==> src/rtl/fb_pkg.sv <==
// Shared definitions for the framebuffer window reader.
//   ZOOM_X1/X2/X4 : encodings of the zoom input (3 is reserved and behaves as x1)
//   COORD_W       : width of raster coordinates and window offsets
//   zoom_shift()  : maps a zoom code to log2 of the zoom factor
package fb_pkg;

    localparam int COORD_W = 10;

    localparam logic [1:0] ZOOM_X1 = 2'd0;
    localparam logic [1:0] ZOOM_X2 = 2'd1;
    localparam logic [1:0] ZOOM_X4 = 2'd2;

    function automatic logic [1:0] zoom_shift(input logic [1:0] zoom);
        case (zoom)
            ZOOM_X2: zoom_shift = 2'd1;
            ZOOM_X4: zoom_shift = 2'd2;
            default: zoom_shift = 2'd0;
        endcase
    endfunction

endpackage

==> src/rtl/fb_delay_line.sv <==
// Fixed-depth shift register that carries per-pixel flags alongside the
// framebuffer read so they meet rd_data in the same cycle.
//   clk     : pixel clock
//   reset_n : asynchronous active-low reset, clears every stage
//   din     : flags entering the line
//   dout    : flags delayed by DEPTH cycles
module fb_delay_line
    import fb_pkg::*;
#(
    parameter int DEPTH = 2,
    parameter int WIDTH = 1
) (
    input  logic             clk,
    input  logic             reset_n,
    input  logic [WIDTH-1:0] din,
    output logic [WIDTH-1:0] dout
);

    logic [WIDTH-1:0] stage [DEPTH];

    always_ff @(posedge clk or negedge reset_n) begin
        if (!reset_n) begin
            for (int i = 0; i < DEPTH; i++) stage[i] <= '0;
        end else begin
            stage[0] <= din;
            for (int i = 1; i < DEPTH; i++) stage[i] <= stage[i-1];
        end
    end

    assign dout = stage[DEPTH-1];

endmodule

==> src/rtl/fb_window_reader.sv <==
// Framebuffer read front-end: converts raster coordinates into read addresses
// for a positioned, integer-zoomed image window and returns the pixel colour
// (or background) RAM_LAT+2 cycles later. Addresses are built incrementally
// from a per-row base, so no multiplier is needed.
//   clk         : pixel clock
//   reset_n     : asynchronous active-low reset
//   pix_valid   : next_x/next_y is a requested pixel this cycle
//   next_x/y    : raster column / row
//   zoom        : 0 x1, 1 x2, 2 x4, 3 treated as x1
//   x_off/y_off : window top-left corner in screen pixels
//   rd_addr     : framebuffer read address (0 outside the window)
//   rd_data     : framebuffer read data, RAM_LAT cycles after rd_addr
//   color_out   : pixel colour, qualified by color_valid
//   frame_start : one-cycle pulse the cycle after (0,0) is accepted
// Build option: define FB_BORDER_EN to paint a 1-pixel BORDER_COLOR frame
// around the window.
module fb_window_reader
    import fb_pkg::*;
#(
    parameter int IMG_W   = 320,
    parameter int IMG_H   = 240,
    parameter int SCR_W   = 640,
    parameter int SCR_H   = 480,
    parameter int ADDR_W  = 19,
    parameter int PIX_W   = 8,
    parameter int RAM_LAT = 1,
    parameter logic [PIX_W-1:0] BG_COLOR     = '0,
    parameter logic [PIX_W-1:0] BORDER_COLOR = '1
) (
    input  logic               clk,
    input  logic               reset_n,
    input  logic               pix_valid,
    input  logic [COORD_W-1:0] next_x,
    input  logic [COORD_W-1:0] next_y,
    input  logic [1:0]         zoom,
    input  logic [COORD_W-1:0] x_off,
    input  logic [COORD_W-1:0] y_off,
    output logic [ADDR_W-1:0]  rd_addr,
    input  logic [PIX_W-1:0]   rd_data,
    output logic [PIX_W-1:0]   color_out,
    output logic               color_valid,
    output logic               frame_start
);

    // Two spare bits so offset + zoomed extent never wraps.
    localparam int CW = COORD_W + 2;

`ifdef FB_BORDER_EN
    localparam int FLAG_W = 3;
`else
    localparam int FLAG_W = 2;
`endif

    logic [COORD_W-1:0] sh_x_off, sh_y_off;
    logic [1:0]         sh_zoom;
    logic [ADDR_W-1:0]  line_base, lb_next, addr_next;
    logic [1:0]         sub, sub_next, sub_max;

    logic               accept, fs;
    logic [COORD_W-1:0] eff_x_off, eff_y_off;
    logic [1:0]         eff_zoom, zs;
    logic [CW-1:0]      x_c, y_c, xo, yo, x_end, y_end, x_rel;
    logic               in_x, in_y, in_win, border;

    logic [FLAG_W-1:0]  flags_in, flags_out;

    assign accept = pix_valid && ({2'b00, next_x} < CW'(SCR_W))
                              && ({2'b00, next_y} < CW'(SCR_H));
    assign fs     = accept && (next_x == '0) && (next_y == '0);

    // The frame-start pixel itself must already use the freshly latched values.
    assign eff_x_off = fs ? x_off : sh_x_off;
    assign eff_y_off = fs ? y_off : sh_y_off;
    assign eff_zoom  = fs ? zoom  : sh_zoom;
    assign zs        = zoom_shift(eff_zoom);
    assign sub_max   = 2'((3'd1 << zs) - 3'd1);

    assign x_c   = CW'(next_x);
    assign y_c   = CW'(next_y);
    assign xo    = CW'(eff_x_off);
    assign yo    = CW'(eff_y_off);
    assign x_end = xo + (CW'(IMG_W) << zs);
    assign y_end = yo + (CW'(IMG_H) << zs);

    assign in_x   = (x_c >= xo) && (x_c < x_end);
    assign in_y   = (y_c >= yo) && (y_c < y_end);
    assign in_win = accept && in_x && in_y;

    // Row tracking happens on column 0 regardless of horizontal clipping, so
    // line_base stays correct even when the window starts right of x=0.
    always_comb begin
        lb_next  = line_base;
        sub_next = sub;
        if (accept && (next_x == '0)) begin
            if (y_c == yo) begin
                lb_next  = '0;
                sub_next = '0;
            end else if (in_y) begin
                if (sub >= sub_max) begin
                    sub_next = '0;
                    lb_next  = line_base + ADDR_W'(IMG_W);
                end else begin
                    sub_next = sub + 2'd1;
                end
            end
        end
    end

    assign x_rel     = (x_c - xo) >> zs;
    assign addr_next = lb_next + ADDR_W'(x_rel);

`ifdef FB_BORDER_EN
    logic ext_x, ext_y;
    // x+1 >= xo avoids underflow of xo-1 when the window touches the left edge.
    assign ext_x    = (x_c + CW'(1) >= xo) && (x_c <= x_end);
    assign ext_y    = (y_c + CW'(1) >= yo) && (y_c <= y_end);
    assign border   = accept && ext_x && ext_y && !(in_x && in_y);
    assign flags_in = {border, in_win, accept};
`else
    logic [PIX_W-1:0] unused_border_color;
    assign unused_border_color = BORDER_COLOR;
    assign border   = 1'b0;
    assign flags_in = {in_win, accept};
`endif

    always_ff @(posedge clk or negedge reset_n) begin
        if (!reset_n) begin
            sh_x_off    <= COORD_W'((SCR_W - IMG_W) / 2);
            sh_y_off    <= COORD_W'((SCR_H - IMG_H) / 2);
            sh_zoom     <= ZOOM_X1;
            line_base   <= '0;
            sub         <= '0;
            rd_addr     <= '0;
            frame_start <= 1'b0;
        end else begin
            if (fs) begin
                sh_x_off <= x_off;
                sh_y_off <= y_off;
                sh_zoom  <= zoom;
            end
            line_base   <= lb_next;
            sub         <= sub_next;
            rd_addr     <= in_win ? addr_next : '0;
            frame_start <= fs;
        end
    end

    fb_delay_line #(
        .DEPTH (RAM_LAT + 1),
        .WIDTH (FLAG_W)
    ) u_flags (
        .clk     (clk),
        .reset_n (reset_n),
        .din     (flags_in),
        .dout    (flags_out)
    );

    always_ff @(posedge clk or negedge reset_n) begin
        if (!reset_n) begin
            color_out   <= '0;
            color_valid <= 1'b0;
        end else begin
            color_valid <= flags_out[0];
`ifdef FB_BORDER_EN
            color_out   <= flags_out[1] ? rd_data :
                           flags_out[2] ? BORDER_COLOR : BG_COLOR;
`else
            color_out   <= flags_out[1] ? rd_data : BG_COLOR;
`endif
        end
    end

endmodule
==> config.mk <==
export PLATFORM = asap7
export DESIGN_NAME = fb_window_reader
export DESIGN_NICKNAME = d
export VERILOG_FILES = /design/src/rtl/fb_pkg.sv /design/src/rtl/fb_delay_line.sv /design/src/rtl/fb_window_reader.sv
export SDC_FILE = /design/constraint.sdc
export NUM_CORES = 1
export LEC_CHECK = 0
export ABC_CLOCK_PERIOD_IN_PS = 1040
export BUFFER_PORTS_ARGS = -buffer_cell BUFx2_ASAP7_75t_R
export CORE_UTILIZATION = 30
export CORNER = BC
export CTS_BUF_LIST = BUFx8_ASAP7_75t_R
export DETAILED_ROUTE_END_ITERATION = 10
export PLACE_DENSITY = 0.48
export SLEW_MARGIN = 20
export SYNTH_ARGS = -nofsm -noshare
export SYNTH_HDL_FRONTEND = slang
export SYNTH_SLANG_ARGS = --single-unit
==> constraint.sdc <==
# times in ps, capacitances in fF
create_clock -name clk -period 1040 [get_ports clk]
set_clock_uncertainty 5 [all_clocks]
set_input_delay 52 -clock clk [delete_from_list [all_inputs] [get_ports clk]]
set_output_delay 52 -clock clk [all_outputs]
set_load 1 [all_outputs]
---- After elaboration in Yosys (flattened, before gate mapping) ----
Cells that the tools add are included.
operators by class
  add/subtract/negate cells ............... 7
  order comparisons ....................... 7
  equality and inequality tests ........... 3
  shifts and indexed selects .............. 4
  mux-type cells .......................... 13
  reduce and logical (&&, ||, !) cells .... 12
operators by type and width
  cell                   count
  $mux 19                5
  $add 10x12->12         2
  $lt 10x12->1           2
  $ge 10x10->1           2
  $logic_not 10->1       2
  $mux 10                2
  $add 19x12->19         1
  $add 19x9->19 const B  1
  $shl 8x2->12 const A   1
  $shl 9x2->12 const A   1
  $shr 12x2->12          1
  $sub 10x10->11         1
  $eq 10x10->1           1
  $lt 10x10->1 const B   1
  $lt 10x9->1 const B    1
  $logic_and 1x1->1      8
  $mux 2                 4
  $mux 8                 1
  $pmux 2 s2             1
  $add 2x1->2 const B    1
  $eq 2x1->1 const B     1
  $eq 2x2->1 const B     1
  $ge 2x2->1             1
  $reduce_and 2->1       1
  other kinds (3)        3
word-level totals
  bits in registers ....................... 76
  logic and storage cells ................. 57

---- Logic depth before layout (Yosys ltp) ----
Gate-level depths: netlist of run 1.
  depth after elaboration ................. 17
  depth in mapped cells ................... 31
  mapped depth without buffers ............ 27

---- Modules after synthesis ----
A second synthesis of run 1 with hierarchy kept.
unflattened totals
  cell total of the unflattened synthesis .. 754
  area, all modules ....................... 99.698 um2
by module, submodules not included
  module            instances  cells an instance  area each (um2)  sequential area each (um2)
  fb_window_reader  1          743                97.701           27.294
  fb_delay_line     1          11                 1.997            1.516

---- Least setup slack after synthesis of run 1 ----
No wires, ideal clock.
  kind .................................... input-to-reg
  from .................................... input port next_y[9]
  to ...................................... register rd_addr[18]
  setup time .............................. 15.4 ps
  arrival ................................. 696.7 ps
  setup slack ............................. 322.9 ps
  stages .................................. 30
  buffers on the path ..................... 4
  cells stage by stage .................... BUFx6f -> OR4x1 -> OR3x2 -> OR3x2 -> BUFx6f -> BUFx2 -> NAND2x1 -> OAI21x1 -> FAx1 -> FAx1 -> INVx1 -> FAx1 -> INVx1 -> OR3x1 -> OA31x2 -> AO221x1 -> INVx1 -> FAx1 -> OA31x2 -> OA22x2 -> OA21x2 -> OA31x2 -> AO31x2 -> AO21x1 -> AO221x1 -> AO221x1 -> OR3x1 -> BUFx6f -> OR3x1 -> AOI21x1
between the ends
  cells in the longest elaborated chain, start to end .. 16
ends and longest elaborated chain
  item                                           RTL line                                        text
  from (decl)                                    fb_window_reader.sv:34                          input logic [COORD_W-1:0] next_y,
  $lt 10x9->1                                    fb_window_reader.sv:68                          && ({2'b00, next_y} < CW'(SCR_H));
  $logic_and 1x1->1                              fb_window_reader.sv:68
  $logic_and 1x1->1                              fb_window_reader.sv:69, fb_window_reader.sv:94
  $logic_and 1x1->1                              fb_window_reader.sv:69                          assign fs = accept && (next_x == '0) && (next_y == '0);
  $mux 2                                         -
  $eq 2x2->1 or $eq 2x1->1 (tied branches)       fb_pkg.sv:14                                    case (zoom)
  $pmux 2 s2                                     fb_pkg.sv:14
  $shl 8x2->12 or $shl 1x2->2 (tied branches)    fb_window_reader.sv:83, fb_window_reader.sv:76
  $add 10x12->12 or $sub 2x1->2 (tied branches)  fb_window_reader.sv:83, fb_window_reader.sv:76
  $lt 10x12->1 or $ge 2x2->1 (tied branches)     fb_window_reader.sv:86, fb_window_reader.sv:99
  $logic_and 1x1->1 or $mux 19 (tied branches)   fb_window_reader.sv:86, fb_window_reader.sv:99
  $mux 19                                        fb_window_reader.sv:98                          end else if (in_y) begin
  $mux 19                                        fb_window_reader.sv:95                          if (y_c == yo) begin
  $mux 19                                        fb_window_reader.sv:94                          if (accept && (next_x == '0)) begin
  $add 19x12->19                                 fb_window_reader.sv:110                         assign addr_next = lb_next + ADDR_W'(x_rel);
  $mux 19 *                                      fb_window_reader.sv:143                         rd_addr <= in_win ? addr_next : '0;
  to (signal assigned)                           fb_window_reader.sv:143
  to (decl)                                      fb_window_reader.sv:38                          output logic [ADDR_W-1:0] rd_addr,
Mark *: on every way between the ends. The rest lies on a longest branch, timed or not.
A chain may end at the register's enable or synchronous reset.

---- Final worst setup path of run 1 ----
  from .................................... input port next_y[8]
  to ...................................... register rd_addr[16]
between the ends
  cells in the longest elaborated chain, start to end .. 16
ends and longest elaborated chain
  item                                           RTL line                                        text
  $lt 10x9->1                                    fb_window_reader.sv:68
  $logic_and 1x1->1                              fb_window_reader.sv:68
  $logic_and 1x1->1                              fb_window_reader.sv:69
  $logic_and 1x1->1 *                            fb_window_reader.sv:69
  via fs                                         fb_window_reader.sv:59                          logic accept, fs;
  $mux 2                                         -
  $eq 2x2->1 or $eq 2x1->1 (tied branches)       fb_pkg.sv:14
  $pmux 2 s2                                     fb_pkg.sv:14
  $shl 8x2->12 or $shl 1x2->2 (tied branches)    fb_window_reader.sv:83, fb_window_reader.sv:76
  $add 10x12->12 or $sub 2x1->2 (tied branches)  fb_window_reader.sv:83, fb_window_reader.sv:76
  $lt 10x12->1 or $ge 2x2->1 (tied branches)     fb_window_reader.sv:86, fb_window_reader.sv:99
  $logic_and 1x1->1 or $mux 19 (tied branches)   fb_window_reader.sv:86, fb_window_reader.sv:99
  $mux 19                                        fb_window_reader.sv:98
  $mux 19                                        fb_window_reader.sv:95
  $mux 19                                        fb_window_reader.sv:94
  $add 19x12->19                                 fb_window_reader.sv:110
  $mux 19 *                                      fb_window_reader.sv:143
The timed path passes the listed nets; every way through them passes the cells marked *.

==> results of run 1 <==
power by group through the flow:
| stage | Combinational (mW) | Clock, mW | Sequential (mW) |
|---|---|---|---|
| floorplan | 0.0313 | 0 | 0.0785 |
| global placement | 0.0423 | 0 | 0.0786 |
| detailed placement | 0.0423 | 0 | 0.0786 |
| CTS | 0.0423 | 0.0986 | 0.0766 |
| global route | 0.0444 | 0.102 | 0.0766 |
| finish | 0.0422 | 0.0961 | 0.0766 |
layer usage:
metal,vias up,part of all wire [%],GRT usage (%)
M7,-,0,0
M6,0,0,0
M5,0,1.7,1.31
M4,30,6.1,1.76
M3,276,48,13.3
M2,4150,45,16.8
M1,2787,-,-
registers in the layout (all words and copies together) (netlist names):
name	flops
u_flags.dout	2
sh_zoom	2
color_valid	1
frame_start	1
rd_addr	19
sh_x_off	10
color_out	8
sub	2
sh_y_off	10
u_flags.stage	2
line_base	19
final timing paths:
kind                                      start  slack [ps]         endpoint  cells after the start
worst max register to register      sh_x_off[0]         438      rd_addr[17]                     24
worst min register to register  u_flags.dout[0]          26      color_valid                      1
worst min-delay path                 rd_data[1]          17     color_out[1]                      2
max in group asynchronous               reset_n         913      rd_addr[17]                      2
min in group asynchronous               reset_n          25  u_flags.dout[0]                      1
worst max-delay path                  next_y[8]         268      rd_addr[16]                     28
layout make-up:
class                           instances  area, um2  share of cell area, %
Multi-Input combinational cell        520       61.6                   55.5
Clock inverter                          5      0.423                  0.381
Tap cell                              132       3.85                   3.47
Clock buffer                           11       1.92                   1.73
Tie cell                               76       3.32                   2.99
Sequential cell                        76       28.8                   25.9
Inverter                              112       4.96                   4.46
Timing Repair Buffer                   84       6.17                   5.55
worst reg2reg max path: stages, from the launching register on:
cell	delay, ps
DFFASRHQNx1	38
OA31x2	21
AO21x1	21
OR2x2	20
FAx1	20
FAx1	26
INVx1	16
FAx1	57
INVx1	10
OR3x1	21
OA31x2	21
AO221x1	25
INVx1	13
FAx1	20
OA31x2	25
OA22x2	22
OA21x2	18
OA31x2	18
AO31x2	16
AO21x1	18
AO221x1	27
AO221x1	31
OR3x1	40
OR3x1	29
AOI21x1	9
through the flow:
stage | instance area, um2 | worst slack, ps | utilization (%)
floorplan | 102 | 323 | -
global placement | 109 | 235 | 33.7
detailed placement | 109 | 228 | 33.7
CTS | 111 | 269 | 34.5
global route | 111 | 245 | 34.5
finish | 111 | 268 | 34.5
cell usage after synthesis (all sizes together) (6+ instances only):
cell	count
OA211	8
MAJ	10
INV	112
NAND2	26
BUF	35
AND4	8
OR3	34
AO21	41
OA31	22
NOR3	9
FA	6
AND5	25
OR5	9
OA21	49
AND2	47
XNOR2	31
AOI21	6
OR4	18
AOI22	6
DFFASRHQN	76
AND3	19
NOR2	32
AO22	6
OR2	33
AO211	12
OAI21	21
XOR2	12
placed cells by master (no fill, tap or decap), drive strengths merged, types with 8 or more instances in the layout:
| cell type | n |
|---|---|
| OAI21 | 21 |
| OA21 | 49 |
| MAJ | 10 |
| NOR3 | 9 |
| DFFASRHQN | 76 |
| XNOR2 | 31 |
| OA211 | 8 |
| BUF | 95 |
| OR5 | 9 |
| INV | 117 |
| XOR2 | 12 |
| TIEHI | 76 |
| OA31 | 22 |
| NAND2 | 26 |
| NOR2 | 32 |
| AND3 | 19 |
| AND2 | 47 |
| OR4 | 18 |
| AO21 | 41 |
| OR2 | 33 |
| AO211 | 12 |
| OR3 | 34 |
| AND4 | 8 |
| AND5 | 25 |
cell families (layout without fill, tap and decap cells):
kind of cell | after synthesis | count (layout) | synth area share, %
simple gates | 263 | 263 | 26.1
compound gates | 198 | 198 | 26.8
buf+inv | 147 | 212 | 8.27
flops | 76 | 76 | 29.2
xor+xnor | 43 | 43 | 7.04
fa+ha+maj | 16 | 16 | 2.57
other cells | 1 | 76 | 0.0444
==> impl_metrics.env, run 1 <==
export IMPL_cp_top_family="compound AO/OA/AOI/OAI gates"
export IMPL_num_rows=66
export IMPL_diodes=0
export IMPL_drtAntennaViolNets=0
export IMPL_p_sw_mw=0.0689
export IMPL_slew_headroom_pct=58.4
export IMPL_critPathKind="in -> reg"
export IMPL_core_um2=322
export IMPL_post_cts_setup_buffers=0
export IMPL_htreeDepth=3
export IMPL_seq_power_share_pct=35.7
export IMPL_p_per_area_mw_per_mm2=1930
export IMPL_yosys_top_cells_area="DFFASRHQNx1 (29%), OA21x2 (5.1%), INVx1 (4.9%)"
export IMPL_finalSetupTns_ps=0
export IMPL_critical_path_required_ps=1062
export IMPL_final_hold_viol_count=0
export IMPL_path_clk_slew_ps=13
export IMPL_overflow=0
export IMPL_m4_length_um=139
export IMPL_ys_seq_elements=76
export IMPL_p_leak_nw=65.9
export IMPL_wl_per_cell_um=2.25
export IMPL_final_nets=938
export IMPL_synth_top_area_share_pct=29.2
export IMPL_drive_above_1_share_pct=38.2
export IMPL_totalPowerFinal_mw=0.215
export IMPL_clock_sinks=76
export IMPL_drt_iter0_markers=158
export IMPL_die_h_um=20.1
export IMPL_die_area_um2=405
export IMPL_fmax_ghz=1.30
export IMPL_pwr_share_comb_pct=19.6
export IMPL_grt_pass1_wl_um=3500
export IMPL_hold_class="in -> reg"
export IMPL_place_hpwl_um=1760
export IMPL_post_cts_resized=0
export IMPL_synth_seq_area_share_pct=29.2
export IMPL_die_w_um=20.1
export IMPL_totalWireLength_um=2290
export IMPL_port_buffers=81
export IMPL_fin_crit_ps=772
export IMPL_p_int_mw=0.146
export IMPL_ys_types=48
export IMPL_netSwitchingFraction_pct=32.1
export IMPL_start_kind="primary input"
export IMPL_start_util_pct=30.6
export IMPL_ctsLongestPathBuffers=2
export IMPL_setup_viol=0
export IMPL_synth_top_cell_by_area="DFFASRHQNx1"
export IMPL_root_buffer="BUFx8"
export IMPL_ios=82
export IMPL_avgSynthCellArea_um2=0.133
export IMPL_grt_use_total_pct=6.83
export IMPL_drtPass1Iterations=5
export IMPL_crit_slowest_cell="OR3x2"
export IMPL_status="complete, no violations"
export IMPL_yosysWarnings=1
export IMPL_synthArstFlopShare_pct=100
export IMPL_grt_pass1_vias=6420
export IMPL_hold_worst_slack_ps=16.5
export IMPL_synthCells=744
export IMPL_syn_area_um2=98.6
export IMPL_rsz0062_at_grt="false"
export IMPL_slew_viol_final=0
export IMPL_cp_num_buf_inv=4
export IMPL_clk_latency_ps=43
export IMPL_m2Wirelength_um=1020
export IMPL_post_route_period_util_pct=74.2
export IMPL_grt_max_degree=47
export IMPL_finalNonFillerCells=1016
export IMPL_crit_fanout=24
export IMPL_cts_buffers=9
export IMPL_dp_cells=1000
export IMPL_postCtsHoldBufs=0
export IMPL_drc=0
export IMPL_tightest_slew_ps=133
export IMPL_vias_per_cell=7.13
export IMPL_m3_length_um=1090
export IMPL_crit_path_end_kind="flip-flop"
export IMPL_dr_total_vias=7243
export IMPL_power_frac_clock_pct=44.7
export IMPL_synthFlopType="DFFASRHQNx1"
export IMPL_cts_tree="built"
export IMPL_gp_congestion=0.560
export IMPL_ir_drop_v=0.000725
export IMPL_drv_cap=0
export IMPL_crit_path_max_incr_delay_ps=71
export IMPL_area_growth_pct=12.6
export IMPL_fillCellCount=1651
export IMPL_arrival_ps=794
(Power assumes the default switching activity.)
==> run 2: changes to the inputs <==
--- a/config.mk
+++ b/config.mk
@@ -5,13 +5,13 @@
 export SDC_FILE = /design/constraint.sdc
 export NUM_CORES = 1
 export LEC_CHECK = 0
-export ABC_CLOCK_PERIOD_IN_PS = 1040
+export ABC_CLOCK_PERIOD_IN_PS = 670
 export BUFFER_PORTS_ARGS = -buffer_cell BUFx2_ASAP7_75t_R
 export CORE_UTILIZATION = 30
 export CORNER = BC
 export CTS_BUF_LIST = BUFx8_ASAP7_75t_R
 export DETAILED_ROUTE_END_ITERATION = 10
-export PLACE_DENSITY = 0.48
+export PLACE_DENSITY = 0.5
 export SLEW_MARGIN = 20
 export SYNTH_ARGS = -nofsm -noshare
 export SYNTH_HDL_FRONTEND = slang
==> constraint.sdc (replaced) <==
# times in ps, capacitances in fF
create_clock -name clk -period 670 [get_ports clk]
set_clock_uncertainty 5 [all_clocks]
set_input_delay 33.5 -clock clk [delete_from_list [all_inputs] [get_ports clk]]
set_output_delay 33.5 -clock clk [all_outputs]
set_load 1 [all_outputs]
==> run 2 against run 1 <==
Combinational power rose by 66%. First-iteration DRC count rose by 59%. Sequential power rose by 55%. Critical path depth did not move. Critical path type unchanged. Largest power group unchanged.
==> impl_metrics.env, run 2 (synthesis gave the netlist of run 1 again) <==
export IMPL_diodes=0
export IMPL_grt_pass1_vias=6620
export IMPL_crit_slowest_cell="OR5x1"
export IMPL_cp_top_family="simple AND/OR/NAND/NOR gates"
export IMPL_stdcell_area_um2=114
export IMPL_crit_path_end_kind="flip-flop"
export IMPL_ctsLongestPathBuffers=2
export IMPL_finalSetupTns_ps=0
export IMPL_wl_per_cell_um=2.22
export IMPL_drive_above_1_share_pct=40.9
export IMPL_top_layer="M5"
export IMPL_setup_viol=0
export IMPL_netSwitchingFraction_pct=34.2
export IMPL_fmax_ghz=1.60
export IMPL_cts_tree="built"
export IMPL_tightest_slew_ps=219
export IMPL_slew_headroom_pct=31.5
export IMPL_m2Wirelength_um=1030
export IMPL_clk_latency_ps=43
export IMPL_drt_iter0_markers=251
export IMPL_postPlaceCellArea_um2=111
export IMPL_p_sw_mw=0.115
export IMPL_totalWireLength_um=2350
export IMPL_p_int_mw=0.220
export IMPL_dr_total_vias=7405
export IMPL_dp_cells=1028
export IMPL_ir_drop_v=0.00144
export IMPL_grt_use_total_pct=7.01
export IMPL_fin_crit_ps=623
export IMPL_hold_class="in -> async"
export IMPL_rsz0062_at_grt="false"
export IMPL_post_cts_resized=0
export IMPL_drv_cap=0
export IMPL_crit_fanout=8
export IMPL_place_hpwl_um=1840
export IMPL_drtPass1Iterations=3
export IMPL_clock_sinks=76
export IMPL_ios=82
export IMPL_finalNonFillerCells=1054
export IMPL_path_clk_slew_ps=14
export IMPL_m4_length_um=150
export IMPL_htreeDepth=3
export IMPL_critPathKind="in -> reg"
export IMPL_totalPowerFinal_mw=0.335
export IMPL_seq_power_share_pct=35.5
export IMPL_overflow=0
export IMPL_vias_per_cell=7.03
export IMPL_start_kind="primary input"
export IMPL_p_leak_nw=69.1
export IMPL_slew_viol_final=0
export IMPL_fin_ws_ps=46.7
export IMPL_final_nets=976
export IMPL_p_per_area_mw_per_mm2=2930
export IMPL_mostFrequentLayoutCells="INVx1 (110), BUFx2 (91), DFFASRHQNx1 (76), TIEHIx1 (76), OA21x2 (49)"
export IMPL_final_hold_viol_count=0
export IMPL_area_growth_pct=16.1
export IMPL_post_cts_setup_buffers=0
export IMPL_crit_path_max_incr_delay_ps=40
export IMPL_start_util_pct=30.6
export IMPL_port_buffers=81
export IMPL_pre_cts_slack_ps=1.22
export IMPL_crit_top_cell="OR3x1"
export IMPL_arrival_ps=646
export IMPL_top_regs="line_base x19, rd_addr x19"
export IMPL_final_common_cell="INVx1"
export IMPL_pwr_share_comb_pct=20.9
export IMPL_status="complete, no violations"
export IMPL_cp_num_buf_inv=5
export IMPL_gp_congestion=0.564
export IMPL_power_frac_clock_pct=43.6
export IMPL_die_w_um=20.1
export IMPL_grt_pass1_wl_um=3600
export IMPL_drtAntennaViolNets=0
export IMPL_drc=0
export IMPL_post_route_period_util_pct=93.0
export IMPL_num_rows=66
export IMPL_root_buffer="BUFx8"
export IMPL_die_area_um2=405
export IMPL_die_h_um=20.1
export IMPL_m3_length_um=1110
export IMPL_core_um2=322
export IMPL_critical_path_required_ps=692
export IMPL_cts_buffers=9
export IMPL_grt_max_degree=65
-- run 2: cell count changes in the layout (fill, tap and decap cells not counted), sizes merged --
cell | before | now
CKINVDC | 0 | 1
INV | 117 | 118
BUF | 95 | 131
-- run 2: layout make-up --
class	count	area [um2]
clock buffer	9	1.57
clock inverter	7	0.904
fill	1618	208
inverter	112	4.96
multi-input combinational	520	61.7
sequential	76	28.8
tap	132	3.85
tie	76	3.32
timing repair buffer	122	9.40
-- run 2: timing repair --
action,CTS,global route
endpoints found under the hold margin,21,0
setup endpoints to repair,0,0
hold buffers,10,0
-- run 2: metrics by stage --
stage	util [%]	hold WS (ps)
6_report	35.5	1.91
5_1_grt	35.5	0.790
4_1_cts	35.5	1.55
3_5_place_dp	34.5	26.3
3_3_place_gp	34.5	25.9
2_1_floorplan	-	2.71
-- run 2: path summary, 6_finish.rpt --
kind                                        from              end  slack (ps)  cells past startpoint
min in group clk                        x_off[1]      sh_x_off[1]           4                      3
worst max-delay path                   next_x[1]      rd_addr[18]          47                     28
max in group asynchronous                reset_n      sh_x_off[7]         503                      3
worst min register to register  u_flags.stage[3]  u_flags.dout[1]          23                      1
worst max register to register       sh_x_off[0]      rd_addr[18]          90                     24
worst min-delay path                     reset_n      sh_y_off[9]           2                      2
-- run 2: per-layer routing --
layer	global-route usage [%]	vias to the layer above
M2	17.1	4183
M6	0	0
M5	1.56	0
M4	1.91	36
M7	0	-
M3	13.6	323
M1	-	2863
-- run 2: power by group through the flow --
stage | Combinational [mW] | Sequential, mW | Clock, mW
detailed placement | 0.0689 | 0.122 | 0
CTS | 0.0703 | 0.119 | 0.150
global placement | 0.0689 | 0.122 | 0
global route | 0.0737 | 0.119 | 0.154
floorplan | 0.0489 | 0.122 | 0
finish | 0.0700 | 0.119 | 0.146
==> run 3: changes to the inputs <==
--- a/config.mk
+++ b/config.mk
@@ -5,13 +5,13 @@
 export SDC_FILE = /design/constraint.sdc
 export NUM_CORES = 1
 export LEC_CHECK = 0
-export ABC_CLOCK_PERIOD_IN_PS = 670
+export ABC_CLOCK_PERIOD_IN_PS = 683
 export BUFFER_PORTS_ARGS = -buffer_cell BUFx2_ASAP7_75t_R
 export CORE_UTILIZATION = 30
 export CORNER = BC
 export CTS_BUF_LIST = BUFx8_ASAP7_75t_R
 export DETAILED_ROUTE_END_ITERATION = 10
-export PLACE_DENSITY = 0.5
+export PLACE_DENSITY = 0.48
 export SLEW_MARGIN = 20
 export SYNTH_ARGS = -nofsm -noshare
 export SYNTH_HDL_FRONTEND = slang
==> constraint.sdc (replaced) <==
# times in ps, capacitances in fF
create_clock -name clk -period 683 [get_ports clk]
set_clock_uncertainty 5 [all_clocks]
set_input_delay 34.15 -clock clk [delete_from_list [all_inputs] [get_ports clk]]
set_output_delay 34.15 -clock clk [all_outputs]
set_load 1 [all_outputs]
==> run 3 against run 2 <==
Non-clock buffer count fell by 6. Register-to-register slack barely moved. Wire length fell by 0.94%. Combinational power fell by 3.4%. Clock power fell by 4%. First-iteration DRC count fell by 38%. Via count fell by 1.4%. Sequential share of layout area rose by 0.19 points. Final area fell by 0.76%. Worst hold slack improved by 0.87 ps. Total power fell by 3.2%. Sequential power barely moved.
==> impl_metrics.env, run 3 (synthesis gave the netlist of run 1 again) <==
export IMPL_status="complete, no violations"
export IMPL_drt_iter0_markers=155
export IMPL_power_frac_clock_pct=43.2
export IMPL_die_w_um=20.1
export IMPL_p_sw_mw=0.106
export IMPL_mostFrequentLayoutCells="INVx1 (111), BUFx2 (89), DFFASRHQNx1 (76), TIEHIx1 (76), OA21x2 (49)"
export IMPL_diodes=0
export IMPL_wl_per_cell_um=2.22
export IMPL_finalSetupTns_ps=0
export IMPL_crit_path_end_kind="flip-flop"
export IMPL_arrival_ps=665
export IMPL_place_hpwl_um=1830
export IMPL_seq_power_share_pct=36.0
export IMPL_final_hold_viol_count=0
export IMPL_postCtsHoldBufs=8
export IMPL_pre_cts_slack_ps=-4.76
export IMPL_clock_sinks=76
export IMPL_final_core_util_pct=35.2
export IMPL_ir_drop_v=0.00124
export IMPL_top_regs="line_base x19, rd_addr x19"
export IMPL_cts_buffers=9
export IMPL_start_kind="primary input"
export IMPL_slew_headroom_pct=46.2
export IMPL_finalNonFillerCells=1048
export IMPL_num_rows=66
export IMPL_post_route_period_util_pct=94.3
export IMPL_critical_path_required_ps=704
export IMPL_setup_viol=0
export IMPL_hold_class="in -> reg"
export IMPL_core_um2=322
export IMPL_final_nets=970
export IMPL_totalWireLength_um=2320
export IMPL_p_per_area_mw_per_mm2=2860
export IMPL_ios=82
export IMPL_post_cts_setup_buffers=0
export IMPL_grt_max_degree=43
export IMPL_p_leak_nw=68.4
export IMPL_rsz0062_at_grt="false"
export IMPL_crit_fanout=8
export IMPL_grt_pass1_wl_um=3580
export IMPL_path_clk_slew_ps=13
export IMPL_fin_ws_ps=38.6
export IMPL_root_buffer="BUFx8"
export IMPL_gp_congestion=0.556
export IMPL_area_growth_pct=15.2
export IMPL_drv_cap=0
export IMPL_cts_tree="built"
export IMPL_fmax_ghz=1.55
export IMPL_fillCellCount=1629
export IMPL_dp_cells=1024
export IMPL_critPathKind="in -> reg"
export IMPL_final_common_cell="INVx1"
export IMPL_post_cts_resized=0
export IMPL_drtAntennaViolNets=0
export IMPL_start_util_pct=30.6
export IMPL_overflow=0
export IMPL_dr_total_vias=7305
export IMPL_htreeDepth=3
export IMPL_drtPass1Iterations=4
export IMPL_p_int_mw=0.219
export IMPL_pwr_share_comb_pct=20.8
export IMPL_fin_crit_ps=644
export IMPL_slew_viol_final=0
export IMPL_vias_per_cell=6.97
export IMPL_drc=0
export IMPL_netSwitchingFraction_pct=32.5
export IMPL_grt_use_total_pct=6.94
export IMPL_ctsLongestPathBuffers=2
export IMPL_grt_pass1_vias=6683
export IMPL_tightest_slew_ps=172
export IMPL_port_buffers=81
export IMPL_drive_above_1_share_pct=40.3
export IMPL_clk_latency_ps=43
export IMPL_die_h_um=20.1
export IMPL_hold_worst_slack_ps=2.78
export IMPL_die_area_um2=405
## run 3: changes by cell type in the layout (fill, tap and decap cells not counted)
cell / delta
BUFx8: +1
NAND2x2: -1
INVx1: +1
NAND2x1: +1
CKINVDCx6p67: -1
BUFx3: -3
BUFx2: -2
INVx5: -3
INVx4: +2
BUFx6f: -1
## run 3: power by group through the flow
stage,Sequential [mW],Clock [mW],Combinational (mW)
global placement,0.120,0,0.0669
global route,0.117,0.149,0.0711
finish,0.117,0.140,0.0676
CTS,0.117,0.144,0.0680
floorplan,0.119,0,0.0476
detailed placement,0.120,0,0.0668
## run 3: per-layer routing
layer / GRT usage [%] / wire length (um) / up-vias
M3: 14.6 / 1170 / 301
M7: 0 / 0 / -
M6: 0 / 0 / 0
M5: 1.23 / 37 / 0
M2: 15.9 / 969 / 4118
M4: 1.87 / 145 / 35
M1: - / - / 2851
## run 3: layout make-up
type / instances / area, um2 / share of cell area, %
flip-flops and latches: 76 / 28.8 / 25.4
tie cells: 76 / 3.32 / 2.93
repair buffers: 116 / 8.85 / 7.79
inverters: 112 / 4.96 / 4.36
multi-input cells: 520 / 61.6 / 54.2
clock inverters: 6 / 0.467 / 0.411
well taps: 132 / 3.85 / 3.39
clock buffers: 10 / 1.75 / 1.54
## run 3: worst paths after layout
check | depth (start not counted) | slack (ps) | end | startpoint
hold / removal | 2 | 3 | sh_x_off[5] | x_off[5]
hold reg to reg | 1 | 25 | u_flags.dout[1] | u_flags.stage[3]
max in group asynchronous | 2 | 563 | rd_addr[7] | reset_n
min in group asynchronous | 1 | 14 | color_valid | reset_n
setup reg to reg | 24 | 91 | rd_addr[18] | sh_x_off[0]
setup / recovery | 28 | 39 | rd_addr[18] | next_y[9]
## run 3: worst max-delay path, stage by stage
cell	delay (ps)
BUFx2	15
OR4x1	33
OR3x2	29
OR3x2	36
INVx4	8
AO21x1	19
OR2x2	18
FAx1	18
FAx1	29
INVx1	16
FAx1	25
BUFx3	21
INVx1	9
AND2x2	15
AND5x1	17
OR3x1	19
AO221x1	23
AND2x2	18
AO211x2	20
OA222x2	26
OR5x1	40
AND3x1	18
AO21x1	18
AO221x1	27
AO221x1	30
OR3x1	39
OR3x1	28
AOI21x1	9
## run 3: stage by stage
stage | total power [mW] | instance area (um2)
finish | 0.324 | 114
global route | 0.336 | 114
CTS | 0.329 | 114
detailed placement | 0.186 | 111
global placement | 0.187 | 111
floorplan | 0.167 | 102
